The PDK used here is IHP SG13G2 with a modified .lib file: the timing, capacitance and power values were changed, while the .lef, .gds and wire RC files are unchanged. All results below are for the modified .lib, and differ from what the original PDK gives.

===== src/rtl/pwm_seq.sv =====
// pwm_seq -- step sequencer feeding one pwm instance from a profile table.
//
// Each table entry holds {hi, lo, rep}. A step drives (hi, lo) to the pwm for
// max(rep,1) whole periods of length max(hi+lo,1). Steps change only on
// period boundaries, so a running period is never cut short.
//
// Ports
//   clk, srst              clock, synchronous active-high reset
//   wr_en/wr_addr/wr_hi/wr_lo/wr_rep   table write port (any state)
//   last_idx, loop         profile end index and wrap enable, sampled at each advance
//   start, stop            single-cycle control pulses (stop wins over start)
//   pwm_en/pwm_hi/pwm_lo   registered drive for pwm.en/hi/lo
//   step_idx               active step
//   busy, done             not-idle flag, one-cycle completion pulse
//
// Build option
//   PWM_SEQ_SOFTSTOP_EN    stop lets the current period finish (DRAIN) and then
//                          pulses done; without it stop drops to IDLE at once.
module pwm_seq #(
  parameter  int DEPTH = 8,
  parameter  int W     = 8,
  parameter  int REP_W = 8,
  localparam int AW    = $clog2(DEPTH)
) (
  input  logic             clk,
  input  logic             srst,
  input  logic             wr_en,
  input  logic [AW-1:0]    wr_addr,
  input  logic [W-1:0]     wr_hi,
  input  logic [W-1:0]     wr_lo,
  input  logic [REP_W-1:0] wr_rep,
  input  logic [AW-1:0]    last_idx,
  input  logic             loop,
  input  logic             start,
  input  logic             stop,
  output logic             pwm_en,
  output logic [W-1:0]     pwm_hi,
  output logic [W-1:0]     pwm_lo,
  output logic [AW-1:0]    step_idx,
  output logic             busy,
  output logic             done
);

  typedef enum logic [1:0] {
    S_IDLE,
    S_RUN
`ifdef PWM_SEQ_SOFTSTOP_EN
    , S_DRAIN
`endif
  } state_t;

  state_t state_q, state_d;

  logic [W-1:0]     tbl_hi_q  [DEPTH];
  logic [W-1:0]     tbl_hi_d  [DEPTH];
  logic [W-1:0]     tbl_lo_q  [DEPTH];
  logic [W-1:0]     tbl_lo_d  [DEPTH];
  logic [REP_W-1:0] tbl_rep_q [DEPTH];
  logic [REP_W-1:0] tbl_rep_d [DEPTH];

  logic             pwm_en_q, pwm_en_d;
  logic [W-1:0]     pwm_hi_q, pwm_hi_d;
  logic [W-1:0]     pwm_lo_q, pwm_lo_d;
  logic [REP_W-1:0] rep_q, rep_d;      // repeat count latched at step entry
  logic [AW-1:0]    step_idx_q, step_idx_d;
  logic             busy_q, busy_d;
  logic             done_q, done_d;
  logic [W:0]       pcnt_q, pcnt_d;
  logic [REP_W-1:0] rcnt_q, rcnt_d;

  // Period length uses the latched step values, so table writes to the
  // active entry cannot disturb the running step.
  logic [W:0]       len, len_eff;
  logic             period_end;
  logic [REP_W-1:0] rep_eff, rcnt_inc;
  logic             at_end;

  always_comb begin
    len        = {1'b0, pwm_hi_q} + {1'b0, pwm_lo_q};
    len_eff    = (len == '0) ? (W+1)'(1) : len;
    period_end = (pcnt_q == len_eff - (W+1)'(1));
    rep_eff    = (rep_q == '0) ? REP_W'(1) : rep_q;
    rcnt_inc   = rcnt_q + REP_W'(1);
    // Past last_idx (it was lowered mid-run) the profile keeps going to the
    // top of the table, which is then treated as the end.
    at_end     = (step_idx_q == last_idx) || (step_idx_q == AW'(DEPTH-1));
  end

  logic          enter;
  logic [AW-1:0] enter_idx;
  logic          go_idle;

  always_comb begin
    state_d    = state_q;
    tbl_hi_d   = tbl_hi_q;
    tbl_lo_d   = tbl_lo_q;
    tbl_rep_d  = tbl_rep_q;
    pwm_en_d   = pwm_en_q;
    pwm_hi_d   = pwm_hi_q;
    pwm_lo_d   = pwm_lo_q;
    rep_d      = rep_q;
    step_idx_d = step_idx_q;
    done_d     = 1'b0;
    pcnt_d     = pcnt_q;
    rcnt_d     = rcnt_q;
    enter      = 1'b0;
    enter_idx  = '0;
    go_idle    = 1'b0;

    if (wr_en) begin
      tbl_hi_d[wr_addr]  = wr_hi;
      tbl_lo_d[wr_addr]  = wr_lo;
      tbl_rep_d[wr_addr] = wr_rep;
    end

    unique case (state_q)
      S_IDLE: begin
        if (start && !stop) begin
          state_d = S_RUN;
          enter   = 1'b1;
        end
      end
      S_RUN: begin
        if (stop) begin
`ifdef PWM_SEQ_SOFTSTOP_EN
          // A stop landing on the period-end cycle has nothing left to drain.
          if (period_end) begin
            go_idle = 1'b1;
            done_d  = 1'b1;
          end else begin
            state_d = S_DRAIN;
            pcnt_d  = pcnt_q + (W+1)'(1);
          end
`else
          go_idle = 1'b1;
`endif
        end else if (period_end) begin
          pcnt_d = '0;
          if (rcnt_inc == rep_eff) begin
            rcnt_d = '0;
            if (!at_end) begin
              enter     = 1'b1;
              enter_idx = step_idx_q + AW'(1);
            end else if (loop) begin
              enter     = 1'b1;
            end else begin
              go_idle = 1'b1;
              done_d  = 1'b1;
            end
          end else begin
            rcnt_d = rcnt_inc;
          end
        end else begin
          pcnt_d = pcnt_q + (W+1)'(1);
        end
      end
`ifdef PWM_SEQ_SOFTSTOP_EN
      S_DRAIN: begin
        if (period_end) begin
          go_idle = 1'b1;
          done_d  = 1'b1;
        end else begin
          pcnt_d = pcnt_q + (W+1)'(1);
        end
      end
`endif
      default: go_idle = 1'b1;
    endcase

    if (enter) begin
      step_idx_d = enter_idx;
      pwm_en_d   = 1'b1;
      pwm_hi_d   = tbl_hi_q[enter_idx];
      pwm_lo_d   = tbl_lo_q[enter_idx];
      rep_d      = tbl_rep_q[enter_idx];
      pcnt_d     = '0;
      rcnt_d     = '0;
    end

    if (go_idle) begin
      state_d    = S_IDLE;
      step_idx_d = '0;
      pwm_en_d   = 1'b0;
      pwm_hi_d   = '0;
      pwm_lo_d   = '0;
      rep_d      = '0;
      pcnt_d     = '0;
      rcnt_d     = '0;
    end

    busy_d = (state_d != S_IDLE);
  end

  always_ff @(posedge clk) begin
    if (srst) begin
      state_q    <= S_IDLE;
      for (int i = 0; i < DEPTH; i++) begin
        tbl_hi_q[i]  <= '0;
        tbl_lo_q[i]  <= '0;
        tbl_rep_q[i] <= '0;
      end
      pwm_en_q   <= 1'b0;
      pwm_hi_q   <= '0;
      pwm_lo_q   <= '0;
      rep_q      <= '0;
      step_idx_q <= '0;
      busy_q     <= 1'b0;
      done_q     <= 1'b0;
      pcnt_q     <= '0;
      rcnt_q     <= '0;
    end else begin
      state_q    <= state_d;
      tbl_hi_q   <= tbl_hi_d;
      tbl_lo_q   <= tbl_lo_d;
      tbl_rep_q  <= tbl_rep_d;
      pwm_en_q   <= pwm_en_d;
      pwm_hi_q   <= pwm_hi_d;
      pwm_lo_q   <= pwm_lo_d;
      rep_q      <= rep_d;
      step_idx_q <= step_idx_d;
      busy_q     <= busy_d;
      done_q     <= done_d;
      pcnt_q     <= pcnt_d;
      rcnt_q     <= rcnt_d;
    end
  end

  assign pwm_en   = pwm_en_q;
  assign pwm_hi   = pwm_hi_q;
  assign pwm_lo   = pwm_lo_q;
  assign step_idx = step_idx_q;
  assign busy     = busy_q;
  assign done     = done_q;

endmodule


===== config.mk =====
export PLATFORM = ihp-sg13g2
export DESIGN_NAME = pwm_seq
export DESIGN_NICKNAME = d
export VERILOG_FILES = /design/src/rtl/pwm_seq.sv
export SDC_FILE = /design/constraint.sdc
export NUM_CORES = 1
export LEC_CHECK = 0
export BUFFER_PORTS_ARGS = -buffer_cell sg13g2_buf_2
export CORE_AREA = 20 20 243 246
export CTS_CLUSTER_DIAMETER = 100
export DETAILED_ROUTE_END_ITERATION = 10
export DIE_AREA = 0 0 263 266
export GPL_TIMING_DRIVEN = 0
export LIB_FILES = /design/modified/sg13g2_stdcell_typ_1p20V_25C.lib
export PLACE_DENSITY = 0.69
export REMOVE_ABC_BUFFERS = 1
export SLEW_MARGIN = 20
export SYNTH_ARGS = -nofsm -noshare
export SYNTH_HDL_FRONTEND = slang
export SYNTH_SLANG_ARGS = --single-unit

===== constraint.sdc =====
create_clock -name clk -period 2 [get_ports clk]
set_input_delay 0.1 -clock clk [delete_from_list [all_inputs] [get_ports clk]]
set_output_delay 0.1 -clock clk [all_outputs]
set_load 0.1 [all_outputs]

===== ihp-sg13g2_excerpts/config.mk =====
# From ihp-sg13g2/config.mk (excerpt)
# The design's config.mk overrides what is set with ?=.
export DONT_USE_CELLS += \
sg13g2_lgcp_1 \
sg13g2_sighold \
sg13g2_slgcp_1 \
sg13g2_dfrbp_2
export IO_PLACER_V ?= Metal2
export IO_PLACER_H ?= Metal3
export CORE_MARGIN ?= 17.5
export PLACE_DENSITY ?= 0.65
export MIN_ROUTING_LAYER    ?= Metal2
export MAX_ROUTING_LAYER    ?= Metal5

===== ihp-sg13g2_excerpts/tech.lef =====
# From ihp-sg13g2/lef/sg13g2_tech.lef (excerpt)
LAYER Metal2
  TYPE ROUTING ;
  DIRECTION VERTICAL ;
  PITCH 0.48 ;
  WIDTH 0.20 ;
END Metal2
LAYER Metal3
  TYPE ROUTING ;
  DIRECTION HORIZONTAL ;
  PITCH 0.42 ;
  WIDTH 0.20 ;
END Metal3
LAYER Metal4
  TYPE ROUTING ;
  DIRECTION VERTICAL ;
  PITCH 0.48 ;
  WIDTH 0.20 ;
END Metal4
LAYER Metal5
  TYPE ROUTING ;
  DIRECTION HORIZONTAL ;
  PITCH 0.42 ;
  WIDTH 0.20 ;
END Metal5
# From ihp-sg13g2/lef/sg13g2_stdcell.lef (excerpt)
SITE CoreSite
  CLASS CORE ;
  SIZE 0.48 BY 3.78 ;
END CoreSite

===== ihp-sg13g2_excerpts/setRC.tcl =====
# From ihp-sg13g2/setRC.tcl (excerpt)
# Resistance in kohm and capacitance in pF, per um of wire. Final timing uses extracted values instead.
set_layer_rc -layer Metal2 -resistance 2.53519E-03 -capacitance 1.69121E-04
set_layer_rc -layer Metal3 -resistance 1.54329E-03 -capacitance 1.82832E-04
set_layer_rc -layer Metal4 -resistance 6.31424E-04 -capacitance 1.66454E-04
set_layer_rc -layer Metal5 -resistance 6.84051E-04 -capacitance 8.57431E-05
set_wire_rc -signal -resistance 2.07259E-03 -capacitance 1.73072E-04
set_wire_rc -clock -resistance 2.48603E-03 -capacitance 1.44812E-04

===== ihp-sg13g2_excerpts/modified/cells.lib =====
/* modified .lib (not the original values) */
/* An excerpt, not the whole library; the values are the modified ones that the flow read. Cells:
   for some kinds of gate, the type with the most total area after synthesis of the first run. Some
   cells of the worst setup path after layout of the first run are included. Delay tables are given
   for some arcs of that path, cut to the rows and columns near its slews and loads. Where several
   tables fit an arc's edges, the slowest sets its delay; tables that set no delay on this path are
   left out. The other tables are samples, cut to their first index points. Everything else is left
   out. */
/* /design/modified/sg13g2_stdcell_typ_1p20V_25C.lib (modified) */
library (sg13g2_stdcell_typ_1p20V_25C) {
  delay_model : table_lookup;
  capacitive_load_unit (1,pf);
  leakage_power_unit : "1pW";
  time_unit : "1ns";
  voltage_unit : "1V";
  nom_voltage : 1.2;
  power_lut_template (POWER_7x7ds1) {
    variable_1 : input_transition_time;
    variable_2 : total_output_net_capacitance;
  }
  lu_table_template (TIMING_DELAY_7x7ds1) {
    variable_1 : input_net_transition;
    variable_2 : total_output_net_capacitance;
  }
  power_lut_template (passive_POWER_7x1ds1) {
    variable_1 : input_transition_time;
  }
  cell (sg13g2_a21oi_1) {
    area : 9.072;
    cell_leakage_power : 155.689;
    pin (Y) {
      direction : "output";
      function : "!((A1*A2)+B1)";
      max_capacitance : 0.3;
      internal_power () {
        related_pin : "B1";
        rise_power (POWER_7x7ds1) {
          index_1 ("0.0186, 0.0966, 0.174");
          index_2 ("0.001, 0.0234");
          values ( \
            "0.00222683, 0.00267113", \
            "0.0021678, 0.00242401", \
            "0.00232072, 0.002348" \
          );
        }
      }
    }
    pin (A1) {
      direction : "input";
      capacitance : 0.0036167;
    }
    pin (A2) {
      direction : "input";
      capacitance : 0.00365939;
    }
    pin (B1) {
      direction : "input";
      capacitance : 0.00345395;
    }
  }
  cell (sg13g2_a221oi_1) {
    area : 14.5152;
    pin (Y) {
      direction : "output";
      function : "!((A1*A2)+(B1*B2)+C1)";
      max_capacitance : 0.3;
      timing () {
        related_pin : "C1";
        timing_sense : negative_unate;
        timing_type : combinational;
        when : "(!A1 * !A2 * B1 * !B2)";
        cell_rise (TIMING_DELAY_7x7ds1) {
          index_1 ("0.0186, 0.0966");
          index_2 ("0.001, 0.0234");
          values ( \
            "0.0346762, 0.129894", \
            "0.050863, 0.148303" \
          );
        }
      }
    }
    pin (A1) {
      direction : "input";
      capacitance : 0.00355986;
    }
    pin (A2) {
      direction : "input";
      capacitance : 0.00360296;
    }
    pin (B1) {
      direction : "input";
      capacitance : 0.00350944;
    }
    pin (B2) {
      direction : "input";
      capacitance : 0.00362471;
    }
    pin (C1) {
      direction : "input";
      capacitance : 0.00342708;
    }
  }
  cell (sg13g2_and3_1) {
    area : 12.7008;
    cell_leakage_power : 149.595;
    pin (X) {
      direction : "output";
      function : "(A*B*C)";
      max_capacitance : 0.3;
    }
    pin (A) {
      direction : "input";
      capacitance : 0.00362608;
    }
    pin (B) {
      direction : "input";
      capacitance : 0.00359561;
    }
    pin (C) {
      direction : "input";
      capacitance : 0.00360715;
    }
  }
  cell (sg13g2_and4_1) {
    area : 14.5152;
    pin (X) {
      direction : "output";
      function : "(A*B*C*D)";
      max_capacitance : 0.3;
      timing () {
        related_pin : "D";
        timing_sense : positive_unate;
        timing_type : combinational;
        cell_rise (TIMING_DELAY_7x7ds1) {
          index_1 ("0.0186, 0.0966");
          index_2 ("0.0234, 0.039");
          values ( \
            "0.206939, 0.249279", \
            "0.233289, 0.275511" \
          );
        }
      }
    }
    pin (A) {
      direction : "input";
      capacitance : 0.00338877;
    }
    pin (B) {
      direction : "input";
      capacitance : 0.00356898;
    }
    pin (C) {
      direction : "input";
      capacitance : 0.0035624;
    }
    pin (D) {
      direction : "input";
      capacitance : 0.00357378;
    }
  }
  cell (sg13g2_buf_1) {
    area : 7.2576;
    cell_leakage_power : 75.0156;
    pin (X) {
      direction : "output";
      function : "A";
      max_capacitance : 0.3;
    }
    pin (A) {
      direction : "input";
      capacitance : 0.00264817;
    }
  }
  cell (sg13g2_buf_4) {
    area : 14.5152;
    pin (X) {
      direction : "output";
      function : "A";
      max_capacitance : 1.2;
      timing () {
        related_pin : "A";
        timing_sense : positive_unate;
        timing_type : combinational;
        cell_rise (TIMING_DELAY_7x7ds1) {
          index_1 ("0.0186, 0.0966");
          index_2 ("0.001, 0.0936, 0.156");
          values ( \
            "0.0545643, 0.112783, 0.14668", \
            "0.0866727, 0.145803, 0.179523" \
          );
        }
      }
    }
    pin (A) {
      direction : "input";
      capacitance : 0.00433152;
    }
  }
  cell (sg13g2_dfrbpq_1) {
    area : 48.9888;
    cell_leakage_power : 566.673;
    pin (Q) {
      direction : "output";
      function : "IQ";
      max_capacitance : 0.3;
      timing () {
        related_pin : "CLK";
        timing_sense : non_unate;
        timing_type : rising_edge;
        cell_rise (TIMING_DELAY_7x7ds1) {
          index_1 ("0.0186, 0.0966");
          index_2 ("0.001, 0.0234");
          values ( \
            "0.115671, 0.163951", \
            "0.143473, 0.192179" \
          );
        }
      }
    }
    pin (CLK) {
      direction : "input";
      capacitance : 0.00340671;
      internal_power () {
        rise_power (passive_POWER_7x1ds1) {
          index_1 ("0.0186, 0.0966, 0.174");
          values ( \
            "0.0110468, 0.0106605, 0.0106869" \
          );
        }
      }
    }
    pin (D) {
      direction : "input";
      capacitance : 0.00174613;
    }
    pin (RESET_B) {
      direction : "input";
      capacitance : 0.00625659;
    }
    ff (IQ,IQN) {
      clear : "RESET_B'";
      clocked_on : "CLK";
      next_state : "D";
    }
  }
  cell (sg13g2_inv_1) {
    area : 5.4432;
    cell_leakage_power : 38.432;
    pin (Y) {
      direction : "output";
      function : "!(A)";
      max_capacitance : 0.3;
      timing () {
        related_pin : "A";
        timing_sense : negative_unate;
        timing_type : combinational;
        cell_rise (TIMING_DELAY_7x7ds1) {
          index_1 ("0.0186, 0.0966");
          index_2 ("0.001, 0.0234");
          values ( \
            "0.0111049, 0.0458443", \
            "0.02151, 0.0687847" \
          );
        }
      }
    }
    pin (A) {
      direction : "input";
      capacitance : 0.00372769;
    }
  }
  cell (sg13g2_mux2_1) {
    area : 18.144;
    cell_leakage_power : 231.559;
    pin (X) {
      direction : "output";
      function : "(!S*A0)+(S*A1)";
      max_capacitance : 0.3;
      timing () {
        related_pin : "A1";
        timing_sense : positive_unate;
        timing_type : combinational;
        cell_rise (TIMING_DELAY_7x7ds1) {
          index_1 ("0.0186, 0.0966, 0.174");
          index_2 ("0.001, 0.0234, 0.039");
          values ( \
            "0.058442, 0.116274, 0.150749", \
            "0.0844352, 0.14356, 0.178158", \
            "0.101863, 0.162983, 0.19769" \
          );
        }
      }
    }
    pin (A0) {
      direction : "input";
      capacitance : 0.00291958;
    }
    pin (A1) {
      direction : "input";
      capacitance : 0.00302884;
    }
    pin (S) {
      direction : "input";
      capacitance : 0.00530283;
    }
  }
  cell (sg13g2_nand2_1) {
    area : 7.2576;
    cell_leakage_power : 78.8082;
    pin (Y) {
      direction : "output";
      function : "!(A*B)";
      max_capacitance : 0.3;
      internal_power () {
        related_pin : "B";
        rise_power (POWER_7x7ds1) {
          index_1 ("0.0186, 0.0966, 0.174");
          index_2 ("0.001, 0.0234");
          values ( \
            "0.00216751, 0.00233145", \
            "0.001998, 0.00218019", \
            "0.00212727, 0.00211166" \
          );
        }
      }
    }
    pin (A) {
      direction : "input";
      capacitance : 0.00294365;
    }
    pin (B) {
      direction : "input";
      capacitance : 0.00303768;
    }
  }
  cell (sg13g2_nand3_1) {
    area : 9.072;
    pin (Y) {
      direction : "output";
      function : "!(A*B*C)";
      max_capacitance : 0.3;
      timing () {
        related_pin : "C";
        timing_sense : negative_unate;
        timing_type : combinational;
        cell_fall (TIMING_DELAY_7x7ds1) {
          index_1 ("0.0966, 0.174, 0.3294");
          index_2 ("0.001, 0.0234");
          values ( \
            "0.0538804, 0.145446", \
            "0.0649279, 0.162619", \
            "0.0801118, 0.192029" \
          );
        }
      }
    }
    pin (A) {
      direction : "input";
      capacitance : 0.00293737;
    }
    pin (B) {
      direction : "input";
      capacitance : 0.00306968;
    }
    pin (C) {
      direction : "input";
      capacitance : 0.00303875;
    }
  }
  cell (sg13g2_nor2_1) {
    area : 7.2576;
    cell_leakage_power : 59.7049;
    pin (Y) {
      direction : "output";
      function : "!(A+B)";
      max_capacitance : 0.3;
    }
    pin (A) {
      direction : "input";
      capacitance : 0.00346638;
    }
    pin (B) {
      direction : "input";
      capacitance : 0.00332773;
    }
  }
  cell (sg13g2_nor2b_2) {
    area : 12.7008;
    pin (Y) {
      direction : "output";
      function : "!(A+!B_N)";
      max_capacitance : 0.6;
      timing () {
        related_pin : "B_N";
        timing_sense : positive_unate;
        timing_type : combinational;
        cell_rise (TIMING_DELAY_7x7ds1) {
          index_1 ("0.0186, 0.0966");
          index_2 ("0.001, 0.0468, 0.078");
          values ( \
            "0.0612747, 0.166906, 0.236948", \
            "0.0909355, 0.196659, 0.266924" \
          );
        }
      }
    }
    pin (A) {
      direction : "input";
      capacitance : 0.00646568;
    }
    pin (B_N) {
      direction : "input";
      capacitance : 0.00305574;
    }
  }
  cell (sg13g2_o21ai_1) {
    area : 9.072;
    cell_leakage_power : 150.702;
    pin (Y) {
      direction : "output";
      function : "!((A1+A2)*B1)";
      max_capacitance : 0.3;
      timing () {
        related_pin : "A1";
        timing_sense : negative_unate;
        timing_type : combinational;
        cell_rise (TIMING_DELAY_7x7ds1) {
          index_1 ("0.0186, 0.0966");
          index_2 ("0.001, 0.0234, 0.039");
          values ( \
            "0.0360944, 0.120759, 0.178731", \
            "0.0514881, 0.138257, 0.196383" \
          );
        }
      }
    }
    pin (A1) {
      direction : "input";
      capacitance : 0.00387728;
    }
    pin (A2) {
      direction : "input";
      capacitance : 0.00384169;
    }
    pin (B1) {
      direction : "input";
      capacitance : 0.00369107;
    }
  }
  cell (sg13g2_or2_1) {
    area : 9.072;
    cell_leakage_power : 104.554;
    pin (X) {
      direction : "output";
      function : "(A+B)";
      max_capacitance : 0.3;
    }
    pin (A) {
      direction : "input";
      capacitance : 0.00323406;
    }
    pin (B) {
      direction : "input";
      capacitance : 0.00300923;
    }
  }
  cell (sg13g2_or3_1) {
    area : 12.7008;
    pin (X) {
      direction : "output";
      function : "(A+B+C)";
      max_capacitance : 0.3;
      timing () {
        related_pin : "B";
        timing_sense : positive_unate;
        timing_type : combinational;
        cell_fall (TIMING_DELAY_7x7ds1) {
          index_1 ("0.0186, 0.0966");
          index_2 ("0.001, 0.0234");
          values ( \
            "0.073021, 0.115764", \
            "0.089075, 0.13197" \
          );
        }
      }
    }
    pin (A) {
      direction : "input";
      capacitance : 0.00339844;
    }
    pin (B) {
      direction : "input";
      capacitance : 0.0033112;
    }
    pin (C) {
      direction : "input";
      capacitance : 0.00314803;
    }
  }
  cell (sg13g2_tiehi) {
    area : 7.2576;
    cell_leakage_power : 49.9368;
    pin (L_HI) {
      direction : "output";
      function : "1";
    }
  }
  cell (sg13g2_xnor2_1) {
    area : 14.5152;
    cell_leakage_power : 231.773;
    pin (Y) {
      direction : "output";
      function : "!(A^B)";
      max_capacitance : 0.3;
      timing () {
        related_pin : "A";
        timing_sense : non_unate;
        timing_type : combinational;
        cell_rise (TIMING_DELAY_7x7ds1) {
          index_1 ("0.0186, 0.0966");
          index_2 ("0.001, 0.0234");
          values ( \
            "0.0380773, 0.13049", \
            "0.0573565, 0.153008" \
          );
        }
      }
    }
    pin (A) {
      direction : "input";
      capacitance : 0.00680237;
    }
    pin (B) {
      direction : "input";
      capacitance : 0.00615686;
    }
  }
}

The following results are with the modified .lib, not the original.
* Cells and area after synthesis of the first run, for the excerpt's cell types
** Instances and area
- dfrbpq_1 :: count 239, total area 11708.3 sq um
- nand2_1 :: count 490, total area 3556.2 sq um
- a21oi_1 :: count 222, total area 2014.0 sq um
- buf_1 :: count 129, total area 936.2 sq um
- o21ai_1 :: count 75, total area 680.4 sq um
- nand3_1 :: count 71, total area 644.1 sq um
- nor2_1 :: count 55, total area 399.2 sq um
- a221oi_1 :: count 25, total area 362.9 sq um
- xnor2_1 :: count 22, total area 319.3 sq um
- mux2_1 :: count 14, total area 254.0 sq um
- inv_1 :: count 44, total area 239.5 sq um
- and3_1 :: count 17, total area 215.9 sq um
- buf_4 :: count 11, total area 159.7 sq um
- or2_1 :: count 12, total area 108.9 sq um
- or3_1 :: count 5, total area 63.5 sq um
- and4_1 :: count 2, total area 29.0 sq um
- nor2b_2 :: count 1, total area 12.7 sq um
- tiehi :: count 1, total area 7.3 sq um
- types not in the excerpt (18) :: count 245, total area 2735.1 sq um
- total :: count 1680, total area 24446.2 sq um

* Worst setup path after layout of the first run, arc by arc
Loads are pin plus wire capacitance. Wire resistance can move a delay away from a plain table lookup.
** Start of the path
- Kind :: register -> register
- Launch clock arrival :: 0.2286 ns
** Arcs
- dfrbpq_1 :: timing arc CLK to Q, edges rise to rise, input wire delay 0.0000 ns, input transition 0.0197 ns, fanout 4, load capacitance 0.0229 pF, arc delay 0.1630 ns, output arrival 0.3916 ns
- buf_4 :: timing arc A to X, edges rise to rise, input wire delay 0.0003 ns, input transition 0.0736 ns, fanout 8, load capacitance 0.0447 pF, arc delay 0.1047 ns, output arrival 0.4966 ns
- and3_2 :: timing arc A to X, edges rise to rise, input wire delay 0.0007 ns, input transition 0.0466 ns, fanout 4, load capacitance 0.0178 pF, arc delay 0.1461 ns, output arrival 0.6433 ns
- and3_2 :: timing arc A to X, edges rise to rise, input wire delay 0.0002 ns, input transition 0.0570 ns, fanout 6, load capacitance 0.0269 pF, arc delay 0.1666 ns, output arrival 0.8101 ns
- nor2b_2 :: timing arc B_N to Y, edges rise to rise, input wire delay 0.0003 ns, input transition 0.0731 ns, fanout 2, load capacitance 0.0084 pF, arc delay 0.0992 ns, output arrival 0.9096 ns
- mux2_1 :: timing arc A1 to X, edges rise to rise, input wire delay 0.0000 ns, input transition 0.0443 ns, fanout 1, load capacitance 0.0043 pF, arc delay 0.0755 ns, output arrival 0.9851 ns
- a21o_1 :: timing arc A2 to X, edges rise to rise, input wire delay 0.0000 ns, input transition 0.0289 ns, fanout 1, load capacitance 0.0069 pF, arc delay 0.0613 ns, output arrival 1.0464 ns
- and4_1 :: timing arc D to X, edges rise to rise, input wire delay 0.0001 ns, input transition 0.0246 ns, fanout 5, load capacitance 0.0303 pF, arc delay 0.2273 ns, output arrival 1.2738 ns
- nand2_2 :: timing arc A to Y, edges rise to fall, input wire delay 0.0007 ns, input transition 0.1300 ns, fanout 5, load capacitance 0.0327 pF, arc delay 0.0940 ns, output arrival 1.3685 ns
- nor3_1 :: timing arc C to Y, edges fall to rise, input wire delay 0.0002 ns, input transition 0.0916 ns, fanout 1, load capacitance 0.0071 pF, arc delay 0.1048 ns, output arrival 1.4735 ns
- nand3_1 :: timing arc C to Y, edges rise to fall, input wire delay 0.0001 ns, input transition 0.1023 ns, fanout 2, load capacitance 0.0121 pF, arc delay 0.1002 ns, output arrival 1.5738 ns
- buf_4 :: timing arc A to X, edges fall to fall, input wire delay 0.0002 ns, input transition 0.0804 ns, fanout 8, load capacitance 0.0762 pF, arc delay 0.1092 ns, output arrival 1.6832 ns
- or3_1 :: timing arc B to X, edges fall to fall, input wire delay 0.0007 ns, input transition 0.0572 ns, fanout 2, load capacitance 0.0184 pF, arc delay 0.1140 ns, output arrival 1.7979 ns
- buf_2 :: timing arc A to X, edges fall to fall, input wire delay 0.0004 ns, input transition 0.0475 ns, fanout 8, load capacitance 0.0610 pF, arc delay 0.1158 ns, output arrival 1.9141 ns
- a221oi_1 :: timing arc C1 to Y, edges fall to rise, input wire delay 0.0007 ns, input transition 0.0789 ns, fanout 1, load capacitance 0.0060 pF, arc delay 0.0688 ns, output arrival 1.9836 ns
- nand3b_1 :: timing arc A_N to Y, edges rise to rise, input wire delay 0.0001 ns, input transition 0.0850 ns, fanout 1, load capacitance 0.0028 pF, arc delay 0.0575 ns, output arrival 2.0412 ns
** At the end point
- Arrival :: 2.0412 ns
- Required time :: 2.1446 ns
- Slack :: 0.1034 ns

The following results are with the modified .lib, not the original.
==> run_results.csv, run 1 <==
group,metric,value,unit
clocking,cts_inserted_buffers,39,
clocking,clk_root_buffer_cell,"sg13g2_buf_8",
layout,area_used_by_sequential_logic_in_the_layout,11700,sq um
layout,syn2layout_area_growth,17.4,%
min_path,timing.hold.worst.class,"primary input to register",
yosys,post-synth-top-area-cell,"sg13g2_dfrbpq_1",
yosys,post-synth-top-area-fraction,47.9,%
floorplan,area_of_the_core_region,49700,sq um
yosys,synth.top_cells.by_area,"sg13g2_dfrbpq_1 (48%), sg13g2_nand2_1 (15%), sg13g2_a21oi_1 (8.2%), sg13g2_buf_1 (3.8%), sg13g2_o21ai_1 (2.8%)",
critical_path,cp_max_fo,8,
pwr,power.density_cell_area,411,nW/um^2
timing,drv_slew,0,
floorplan,n_tap_cell,0,
critical_path,r2r_slack,0.10,ns
yosys,synth.most_common_cell,"sg13g2_nand2_1",
critical_path,crit_arrival,2.04,ns
drt,drt.antenna.violating_nets,0,
layout,multi_input_comb_area,11100,sq um
grt,antenna_found_initial,0,
layout,layout.filler_cells,2779,
drt,drt_iter0_drc,912,
critical_path,setup.worst_path.end_class,"register",
drt,drt_wl_cell,29.8,microns
clocking,worst_skew_pair.late_latency,0.23,ns
placement,io_buffer_count,57,
critical_path,cp-start-kind,"register",
clocking,clock_buffer_depth,3,
pwr,irDropWorstVdd,18600,uV
floorplan,die-height,266,microns
timing,timing.final.crit_period,1.90,ns
layout,finish.utilization,57.8,%
yosys,synth_warnings,1,
floorplan,fp.dieArea,70000,sq um
critical_path,max_stage_delay,0.23,ns
pwr,power_leakage,1260,nW
critical_path,path_delay_family,"simple AND/OR/NAND/NOR gates",
flow_run,drv_cap,0,
floorplan,initial_utilization,49.2,%
timing,max_freq,527,MHz
yosys,synth_cells,1680,
clocking,clk_pin_slew,0.02,ns
grt,grt_util_all_layers,11.4,%
floorplan,placementRows,59,
layout,finish.instance_area,28700,sq um
clocking,numClockSinks,239,
timing,worst-slew-pin-transition,0.275,ns
drt,num_vias,12700,
yosys,post_synth_top_cells,"sg13g2_nand2_1 (490), sg13g2_dfrbpq_1 (239), sg13g2_a21oi_1 (222)",
placement,detailed_place.area,26600,sq um
timing,finalHoldViolCount,0,
yosys,post_synth_design_cell_area,24400,sq um
critical_path,crit_required,2.14,ns
yosys,synth.yosys.seq_area_share,47.9,%
timing,finClkSkew,0.00705,ns
layout,layout_nets,2097,
yosys,synth.distinct_cells,36,
placement,post-dp-hpwl,45900,microns
grt,largest_net_degree_at_the_start_of_global_routing,9,
timing,slew-limit-headroom,89.0,%
critical_path,cpMaxStageDelayCell,"sg13g2_and4_1",
floorplan,design.portCount,58,
grt,grt_pass1_vias,12200,
yosys,postSynthRegisterBits,239,
grt,grt_first_pass_wirelength,90400,microns
clocking,clock_tree_from_tritoncts,"built",
timing,setup_tns,0,ns
timing,max_fanout_violation_count,0,
timing,setup_viol,0,
clocking,htree_num_levels,3,
drt,dr.pass1.iters,5,
drt,finalWirelength,61500,microns
yosys,avgSynthCellArea,14.6,sq um
placement,routabilityCongestion,0.489,
yosys,dominantRegCellSynth,"sg13g2_dfrbpq_1",
status,status,"complete, no violations",
layout,drive_gt1_share,7.81,%
drt,drc,0,
critical_path,critical_path_cell_by_cell,"buf_4, and3_2, and3_2, nor2b_2, mux2_1, a21o_1, and4_1, nand2_2, nor3_1, nand3_1, buf_4, or3_1, buf_2, a221oi_1, nand3b_1",
floorplan,die_x,263,microns
critical_path,critPathBufInv,3,
layout,n_antenna_cell,0,
critical_path,criticalPathCategory,"register to register",
timing,min_period_over_period,94.8,%
pwr,post-layout-total-power,11.8,mW
drt,drt-vias-per-instance,6.16,
grt,grt_remaining_overflow,0,
## state kept, by name (all words and copies together), names as in the netlist
register	flops
step_idx	3
tbl_lo_q	64
rep_q	8
pwm_lo	8
done	1
pwm_en	1
rcnt_q	8
pwm_hi	8
tbl_rep_q	64
tbl_hi_q	64
pcnt_q	9
state_q	1
## power by group
part	internal, mW	switching (mW)
Clock	2.69	1.65
Sequential	6.61	0.0475
Combinational	0.231	0.558
Total	9.53	2.26
## logic make-up (layout without fill, tap and decap cells)
group,count (synthesis),count (layout),synth area share [%]
and+or+nand+nor,826,826,28.0
AOI/OAI and AO/OA,356,356,14.1
xor gates and xnor gates,39,39,2.32
muxes,14,14,1.04
DFF,239,239,47.9
other,1,239,0.0297
buffers and inverters,205,349,6.66
## worst register-to-register path: cells and delay by family, from the launching register on
kind,cells,stage delay [ns]
AOI/OAI and AO/OA,2,0.13
buffers and inverters,3,0.34
DFF,1,0.16
and+or+nand+nor,9,1.12
muxes,1,0.08
## cell usage in the layout (no fill, tap or decap), drive strengths merged, types with 2 or more instances in the layout
master	Yosys	layout
a221oi	25	25
xor2	17	17
tiehi	1	239
and4	2	2
and3	19	19
nand3	71	71
buf	161	303
nand4	14	14
or2	12	12
or3	5	5
or4	5	5
nor4	12	12
a21oi	222	222
nand3b	21	21
inv	44	45
nor2b	17	17
and2	15	15
o21ai	75	75
nor2	57	57
xnor2	22	22
a22oi	28	28
nand2	493	493
a21o	6	6
dfrbpq	239	239
nor3	16	16
nand2b	67	67
mux2	14	14
## metrics by stage
step	instances	hold WS, ns	setup slack (ns)
after floorplan	1757	0.136	-0.689
after global placement	1814	0.193	-2.12
after detailed placement	1989	0.194	-0.616
after CTS	2044	0.00353	0.00709
after global routing	2062	0.000602	-0.00185
final	2062	0.0239	0.103
## path summary, 6_finish.rpt
kind | start | end | cells past startpoint
worst max register to register | rcnt_q[0] | pwm_hi[0] | 15
worst min register to register | pwm_en | pwm_en | 2
worst max-delay path | rcnt_q[0] | pwm_hi[0] | 15
worst min-delay path | wr_hi[1] | tbl_hi_q[9] | 3
## layout make-up
class / instances / area share [%]
timing repair buffer: 263 / 7.73
inverter: 44 / 0.835
tie: 239 / 6.04
sequential: 239 / 40.8
clock inverter: 1 / 0.0190
clock buffer: 41 / 5.80
multi-input combinational: 1235 / 38.8
## layer usage
metal	wire [microns]	GRT usage (%)
Metal4	3250	0.510
Metal3	28300	18.7
Metal5	77	0
Metal2	29900	27.5
## repair_timing
action | 4_1_cts | 5_1_grt
pin swaps | 10 | 14
hold buffers | 0 | 1
setup buffers | 13 | 18
endpoints found under the setup margin | 41 | 40
endpoints found under the hold margin | 0 | 1
gates resized for setup | 31 | 28
Power figures use the tool's default switching activity.
==> run 2: changes to the inputs <==
Settings changed: CORE_AREA 20 20 243 246 to 20 20 202 295, DIE_AREA 0 0 263 266 to 0 0 222 315.
The following results are with the modified .lib, not the original.
==> run 2 against run 1 <==
Setup slack got worse by 0.023 ns. Die area about the same. Clock-buffer cell count unchanged. Worst hold slack about the same. Clock power about the same. Clock skew decreased by 0.0019 ns. Critical path depth increased by 3. Sequential power about the same. Global-route usage increased by 0.072 points. Combinational power increased by 2%. Sequential share of layout area decreased by 0.25 points. Non-clock buffer count increased by 9.
==> run_results.csv, run 2 (synthesized netlist as in run 1, its figures left out) <==
group,metric,value,unit
clocking,clock_buffer_depth,3,
floorplan,area_of_the_core_region,49400,sq um
timing,drv_slew,0,
critical_path,timing.reg2reg.worst_path_depth,18,
layout,layout_nets,2106,
drt,finalWirelength,61000,microns
status,status,"complete, no violations",
pwr,seq_power_share,56.4,%
layout,layout.cells.most_common_list,"sg13g2_nand2_1 (489), sg13g2_tiehi (239), sg13g2_dfrbpq_1 (230)",
pwr,power_report.internal_total,9.54,mW
layout,drive_gt1_share,8.40,%
timing,finClkSkew,0.00511,ns
critical_path,r2r_slack,0.08,ns
clocking,clock_tree_from_tritoncts,"built",
timing,min_period_over_period,96.0,%
drt,drt_iter0_drc,769,
pwr,irDropWorstVdd,23000,uV
critical_path,critical_path.endpoint,"pwm_hi[7]",
pwr,power_frac_comb,6.9,%
grt,grt_pass1_vias,12100,
critical_path,critical_path.startpoint,"pwm_lo[1]",
pwr,total_switching_power,2.25,mW
timing,timing.final.crit_period,1.92,ns
critical_path,cp-start-kind,"register",
critical_path,cp_max_fo,8,
layout,registers_with_the_most_flip_flops,"tbl_hi_q x64, tbl_lo_q x64, tbl_rep_q x64",
placement,routabilityCongestion,0.476,
layout,layoutNonFillerInstCount,2071,
grt,grt_first_pass_wirelength,90200,microns
flow_run,drv_cap,0,
timing,slew-limit-headroom,86.0,%
placement,post-dp-hpwl,46400,microns
floorplan,placementRows,72,
layout,syn2layout_area_growth,18.2,%
min_path,timing.hold.worst.class,"primary input to register",
drt,drt.antenna.violating_nets,0,
timing,worst-slew-pin-transition,0.351,ns
clocking,htree_num_levels,3,
grt,grt_remaining_overflow,0,
grt,antenna_found_initial,0,
drt,drt_wl_cell,29.5,microns
pwr,net_sw_share,19.1,%
clocking,cts_inserted_buffers,39,
layout,most_common_library_cell_in_the_layout_ignoring_fill_and_taps,"sg13g2_nand2_1",
timing,max_freq,521,MHz
drt,drc,0,
placement,numPlacedInstances,1985,
timing,finalHoldViolCount,0,
critical_path,worst_r2r_endpoint,"pwm_hi[7]",
layout,finish.instance_area,28900,sq um
clocking,clk_root_buffer_cell,"sg13g2_buf_8",
clocking,numClockSinks,239,
timing,max_fanout_violation_count,0,
drt,drt-vias-per-instance,6.18,
layout,n_antenna_cell,0,
pwr,clock_network_power_share,36.8,%
drt,num_vias,12800,
placement,io_buffer_count,57,
placement,place_worst_setup_slack,-0.855,ns
critical_path,crit_arrival,2.07,ns
floorplan,n_tap_cell,0,
grt,largest_net_degree_at_the_start_of_global_routing,9,
critical_path,criticalPathCategory,"register to register",
grt,grt_util_all_layers,11.5,%
floorplan,fp.dieArea,69900,sq um
placement,detailed_place.area,26500,sq um
critical_path,setup.worst_path.end_class,"register",
pwr,power_leakage,1250,nW
clocking,worst_skew_pair.late_latency,0.23,ns
floorplan,die_x,222,microns
clocking,clk_pin_slew,0.02,ns
timing,setup_viol,0,
critical_path,crit_required,2.15,ns
floorplan,die-height,315,microns
floorplan,initial_utilization,49.5,%
floorplan,design.portCount,58,
drt,dr.pass1.iters,5,
pwr,power.density_cell_area,408,nW/um^2
timing,finalHoldWorstSlack,0.0236,ns
critical_path,critical_path.reg2reg.startpoint,"pwm_lo[1]",
timing,postLayoutSetupSlackWorst,0.0799,ns
## run 2: cell count changes in the layout (fill, tap and decap cells not counted), moves of 2 or more
cell,change
sg13g2_and2_2,+2
sg13g2_dfrbpq_2,+6
sg13g2_dfrbpq_1,-6
sg13g2_buf_1,+2
sg13g2_buf_4,-4
sg13g2_and2_1,-2
sg13g2_buf_8,+7
sg13g2_dlygate4sd3_1,+4
## run 2: worst min path at each step
stage                 startpoint            end  cells after the start
floorplan                   srst    tbl_hi_q[0]                      1
global placement    tbl_hi_q[47]   tbl_hi_q[47]                      2
detailed placement        pwm_en         pwm_en                      2
CTS                    wr_rep[0]  tbl_rep_q[24]                      3
global route            wr_hi[1]   tbl_hi_q[25]                      3
finish                  wr_lo[4]   tbl_lo_q[12]                      3
## run 2: per-layer routing
metal   GRT usage, %  part of all wire, %  up-vias  wire length (microns)
Metal4         0.538                  7.1       28                   4310
Metal5             0                 0.42        -                    259
Metal1             -                    -     6317                      -
Metal3          17.5                   42      578                  25500
Metal2          29.2                   51     5871                  30900
## run 2: power groups by stage
stage / clock network, mW / logic, mW / registers (mW)
2_1_floorplan: 0 / 0.394 / 6.72
3_3_place_gp: 0 / 0.664 / 6.69
3_5_place_dp: 0 / 0.735 / 6.69
4_1_cts: 4.32 / 0.770 / 6.65
5_1_grt: 4.50 / 0.881 / 6.66
6_report: 4.34 / 0.808 / 6.65
## run 2: layout make-up
cell class	count	area (sq um)
clock buffer	41	1660
clock inverter	1	5.44
fill	2717	20500
inverter	44	240
multi-input combinational	1235	11100
sequential	239	11700
tie	239	1730
timing repair buffer	272	2400
## run 2: repair_timing
action / CTS / global route
hold buffers: 4 / 1
endpoints found under the hold margin: 8 / 2
pin swaps: 17 / 22
gates resized for setup: 48 / 33
endpoints found under the setup margin: 45 / 42
setup buffers: 22 / 20
## run 2: critical path: stages, from the launching register on
cell	delay (ns)
sg13g2_dfrbpq_2	0.16
sg13g2_buf_8	0.07
sg13g2_nor2_2	0.08
sg13g2_o21ai_1	0.08
sg13g2_buf_2	0.09
sg13g2_a21oi_1	0.05
sg13g2_a221oi_1	0.03
sg13g2_buf_2	0.08
sg13g2_nor3_2	0.14
sg13g2_nand2_2	0.08
sg13g2_and3_1	0.11
sg13g2_buf_1	0.06
sg13g2_or4_1	0.16
sg13g2_nand4_1	0.05
sg13g2_and2_2	0.15
sg13g2_buf_2	0.15
sg13g2_buf_1	0.17
sg13g2_nand3_1	0.09
sg13g2_nand3b_1	0.03
## run 2: per-stage QoR
step           util [%]  setup TNS (ns)  total power [mW]
2_1_floorplan         -          -16.48              7.12
3_3_place_gp       51.2          -60.85              7.36
3_5_place_dp       53.8          -18.60              7.43
4_1_cts            57.9               0              11.7
5_1_grt            58.5          -0.101              12.0
6_report           58.5               0              11.8
==> run 3: changes to the inputs <==
Settings changed: CTS_BUF_LIST set to sg13g2_buf_4 sg13g2_buf_8 sg13g2_buf_16.
Clock period 2 ns to 2.16 ns, I/O delays scaled along.
The following results are with the modified .lib, not the original.
==> run 3 against run 2 <==
Final cell count down 1.1%. Cell area fell by 1.3%. Power down 7.6%. Wire length is 0.73% lower.
==> run_results.csv, run 3 (synthesized netlist as in run 1, its figures left out) <==
group,metric,value,unit
grt,largest_net_degree_at_the_start_of_global_routing,9,
critical_path,cp_common_cell,"sg13g2_buf_2",
timing,slew-limit-headroom,85.8,%
min_path,timing.hold.worst.class,"primary input to register",
layout,finish.instance_area,28500,sq um
pwr,power_leakage,1260,nW
floorplan,initial_utilization,49.5,%
status,status,"complete, no violations",
flow_run,drv_cap,0,
pwr,irDropWorstVdd,20000,uV
critical_path,critPathBufInv,6,
layout,registers_with_the_most_flip_flops,"tbl_hi_q x64, tbl_lo_q x64, tbl_rep_q x64",
clocking,cts_inserted_buffers,39,
clocking,worst_skew_pair.late_latency,0.23,ns
floorplan,die-height,315,microns
timing,max_fanout_violation_count,0,
critical_path,critical_path.reg2reg.startpoint,"rcnt_q[0]",
timing,worst-slew-pin-transition,0.357,ns
drt,num_vias,12700,
placement,numPlacedInstances,1985,
grt,grt_util_all_layers,11.4,%
layout,layout.cells.most_common_list,"sg13g2_nand2_1 (490), sg13g2_tiehi (239), sg13g2_dfrbpq_1 (235)",
floorplan,design.portCount,58,
critical_path,worst_r2r_endpoint,"pwm_lo[3]",
grt,grt_first_pass_wirelength,89900,microns
min_path,hold-path-endpoint,"tbl_rep_q[10]",
timing,finalHoldWorstSlack,0.0312,ns
drt,drt-vias-per-instance,6.19,
layout,layout_nets,2083,
timing,drv_slew,0,
pwr,post-layout-total-power,10.9,mW
timing,postLayoutSetupSlackWorst,0.100,ns
drt,finalWirelength,60500,microns
drt,drt_wl_cell,29.6,microns
drt,drc,0,
critical_path,cpMaxStageDelayCell,"sg13g2_and3_2",
clocking,clock_buffer_depth,3,
timing,finClkSkew,0.00497,ns
floorplan,fp.dieArea,69900,sq um
floorplan,placementRows,72,
placement,post-dp-hpwl,46400,microns
critical_path,critical_path_cell_by_cell,"buf_2, and3_2, and3_2, nor2b_2, mux2_1, a21o_1, and4_1, buf_2, nand2_2, nor4_2, buf_8, buf_4, a221oi_1, buf_4, buf_2, nand2_1, nand3b_1",
placement,io_buffer_count,57,
timing,setup_viol,0,
critical_path,setup.worst_path.end_class,"register",
grt,metal3_routing_resource_usage_after_global_routing,17.4,%
clocking,clock_tree_from_tritoncts,"built",
layout,drive_gt1_share,7.52,%
placement,detailed_place.area,26500,sq um
timing,min_period_over_period,95.4,%
critical_path,path_delay_family,"simple AND/OR/NAND/NOR gates",
clocking,numClockSinks,239,
layout,syn2layout_area_growth,16.7,%
pwr,power.density_cell_area,382,nW/um^2
grt,gr-usage-metal4,0.576,%
floorplan,die_x,222,microns
floorplan,n_tap_cell,0,
clocking,clk_root_buffer_cell,"sg13g2_buf_8",
drt,drt_iter0_drc,790,
layout,layoutNonFillerInstCount,2048,
critical_path,crit_required,2.30,ns
critical_path,max_stage_delay,0.18,ns
clocking,clk_pin_slew,0.02,ns
drt,dr.pass1.iters,5,
critical_path,criticalPathCategory,"register to register",
timing,max_freq,486,MHz
grt,antenna_found_initial,0,
layout,n_antenna_cell,0,
critical_path,cp_max_fo,8,
critical_path,timing.reg2reg.worst_path_depth,17,
critical_path,r2r_slack,0.10,ns
grt,grt_util_metal2,29.0,%
grt,grt.busiest_layer,"Metal2",
grt,grt_remaining_overflow,0,
timing,timing.final.crit_period,2.06,ns
placement,routabilityCongestion,0.476,
grt,grt_pass1_vias,12100,
floorplan,area_of_the_core_region,49400,sq um
layout,most_common_library_cell_in_the_layout_ignoring_fill_and_taps,"sg13g2_nand2_1",
placement,place_worst_setup_slack,-0.695,ns
min_path,whs_path_depth,3,
clocking,htree_num_levels,3,
min_path,hold_path.startpoint,"wr_rep[2]",
critical_path,crit_arrival,2.20,ns
critical_path,cp-start-kind,"register",
timing,finalHoldViolCount,0,
drt,drt.antenna.violating_nets,0,
[run 3: cell count changes in the layout (fill, tap and decap cells not counted), sizes merged]
cell | before | now
buf | 308 | 289
dlygate4sd3 | 5 | 1
[run 3: worst max path at each step]
stage | startpoint | end | slack (ns) | depth (start not counted)
global placement | step_idx[1] | pwm_lo[6] | -2.03 | 8
finish | rcnt_q[0] | pwm_lo[3] | 0.10 | 17
global route | pwm_lo[1] | pwm_lo[7] | -0.006 | 17
detailed placement | pwm_lo[1] | pwm_lo[3] | -0.69 | 17
floorplan | step_idx[1] | pwm_hi[1] | -0.53 | 8
CTS | pwm_hi[1] | pwm_lo[6] | 0.002 | 16
[run 3: repair_timing]
item                       in CTS  in global routing
setup buffers                  10                 11
gates resized for setup        26                 21
setup endpoints to repair      35                 40
hold endpoints to repair        1                  0
pin swaps                       8                 11
hold buffers                    1                  0
cloned                          0                  0
[run 3: metal layers]
metal	part of all wire, %	vias up	routed length, microns
Metal1	-	6275	-
Metal2	52	5907	31200
Metal3	42	488	25600
Metal4	5.9	11	3540
Metal5	0.23	-	140
[run 3: power by group]
part           internal [mW]  switching (mW)
registers               6.12          0.0393
clock network           2.49            1.52
logic                  0.209           0.515
total                   8.82            2.08
[run 3: per-stage QoR]
step                      TNS (ns)  utilization [%]
after floorplan             -11.78                -
after global placement      -53.59             51.2
after detailed placement    -12.01             53.8
after CTS                        0             57.5
after global routing       -0.0135             57.8
final                            0             57.8
[run 3: cell type report]
cell class	instances	area (sq um)
tie cells	239	1730
repair buffers	249	2060
flip-flops and latches	239	11700
multi-input cells	1235	11100
fillers	2747	20800
inverters	44	240
clock inverters	1	5.44
clock buffers	41	1660
[run 3: tightest hold or removal path, cell delays in order]
cell and delay (ns):
sg13g2_buf_2 0.08, sg13g2_nand2_1 0.03, sg13g2_a21oi_1 0.03
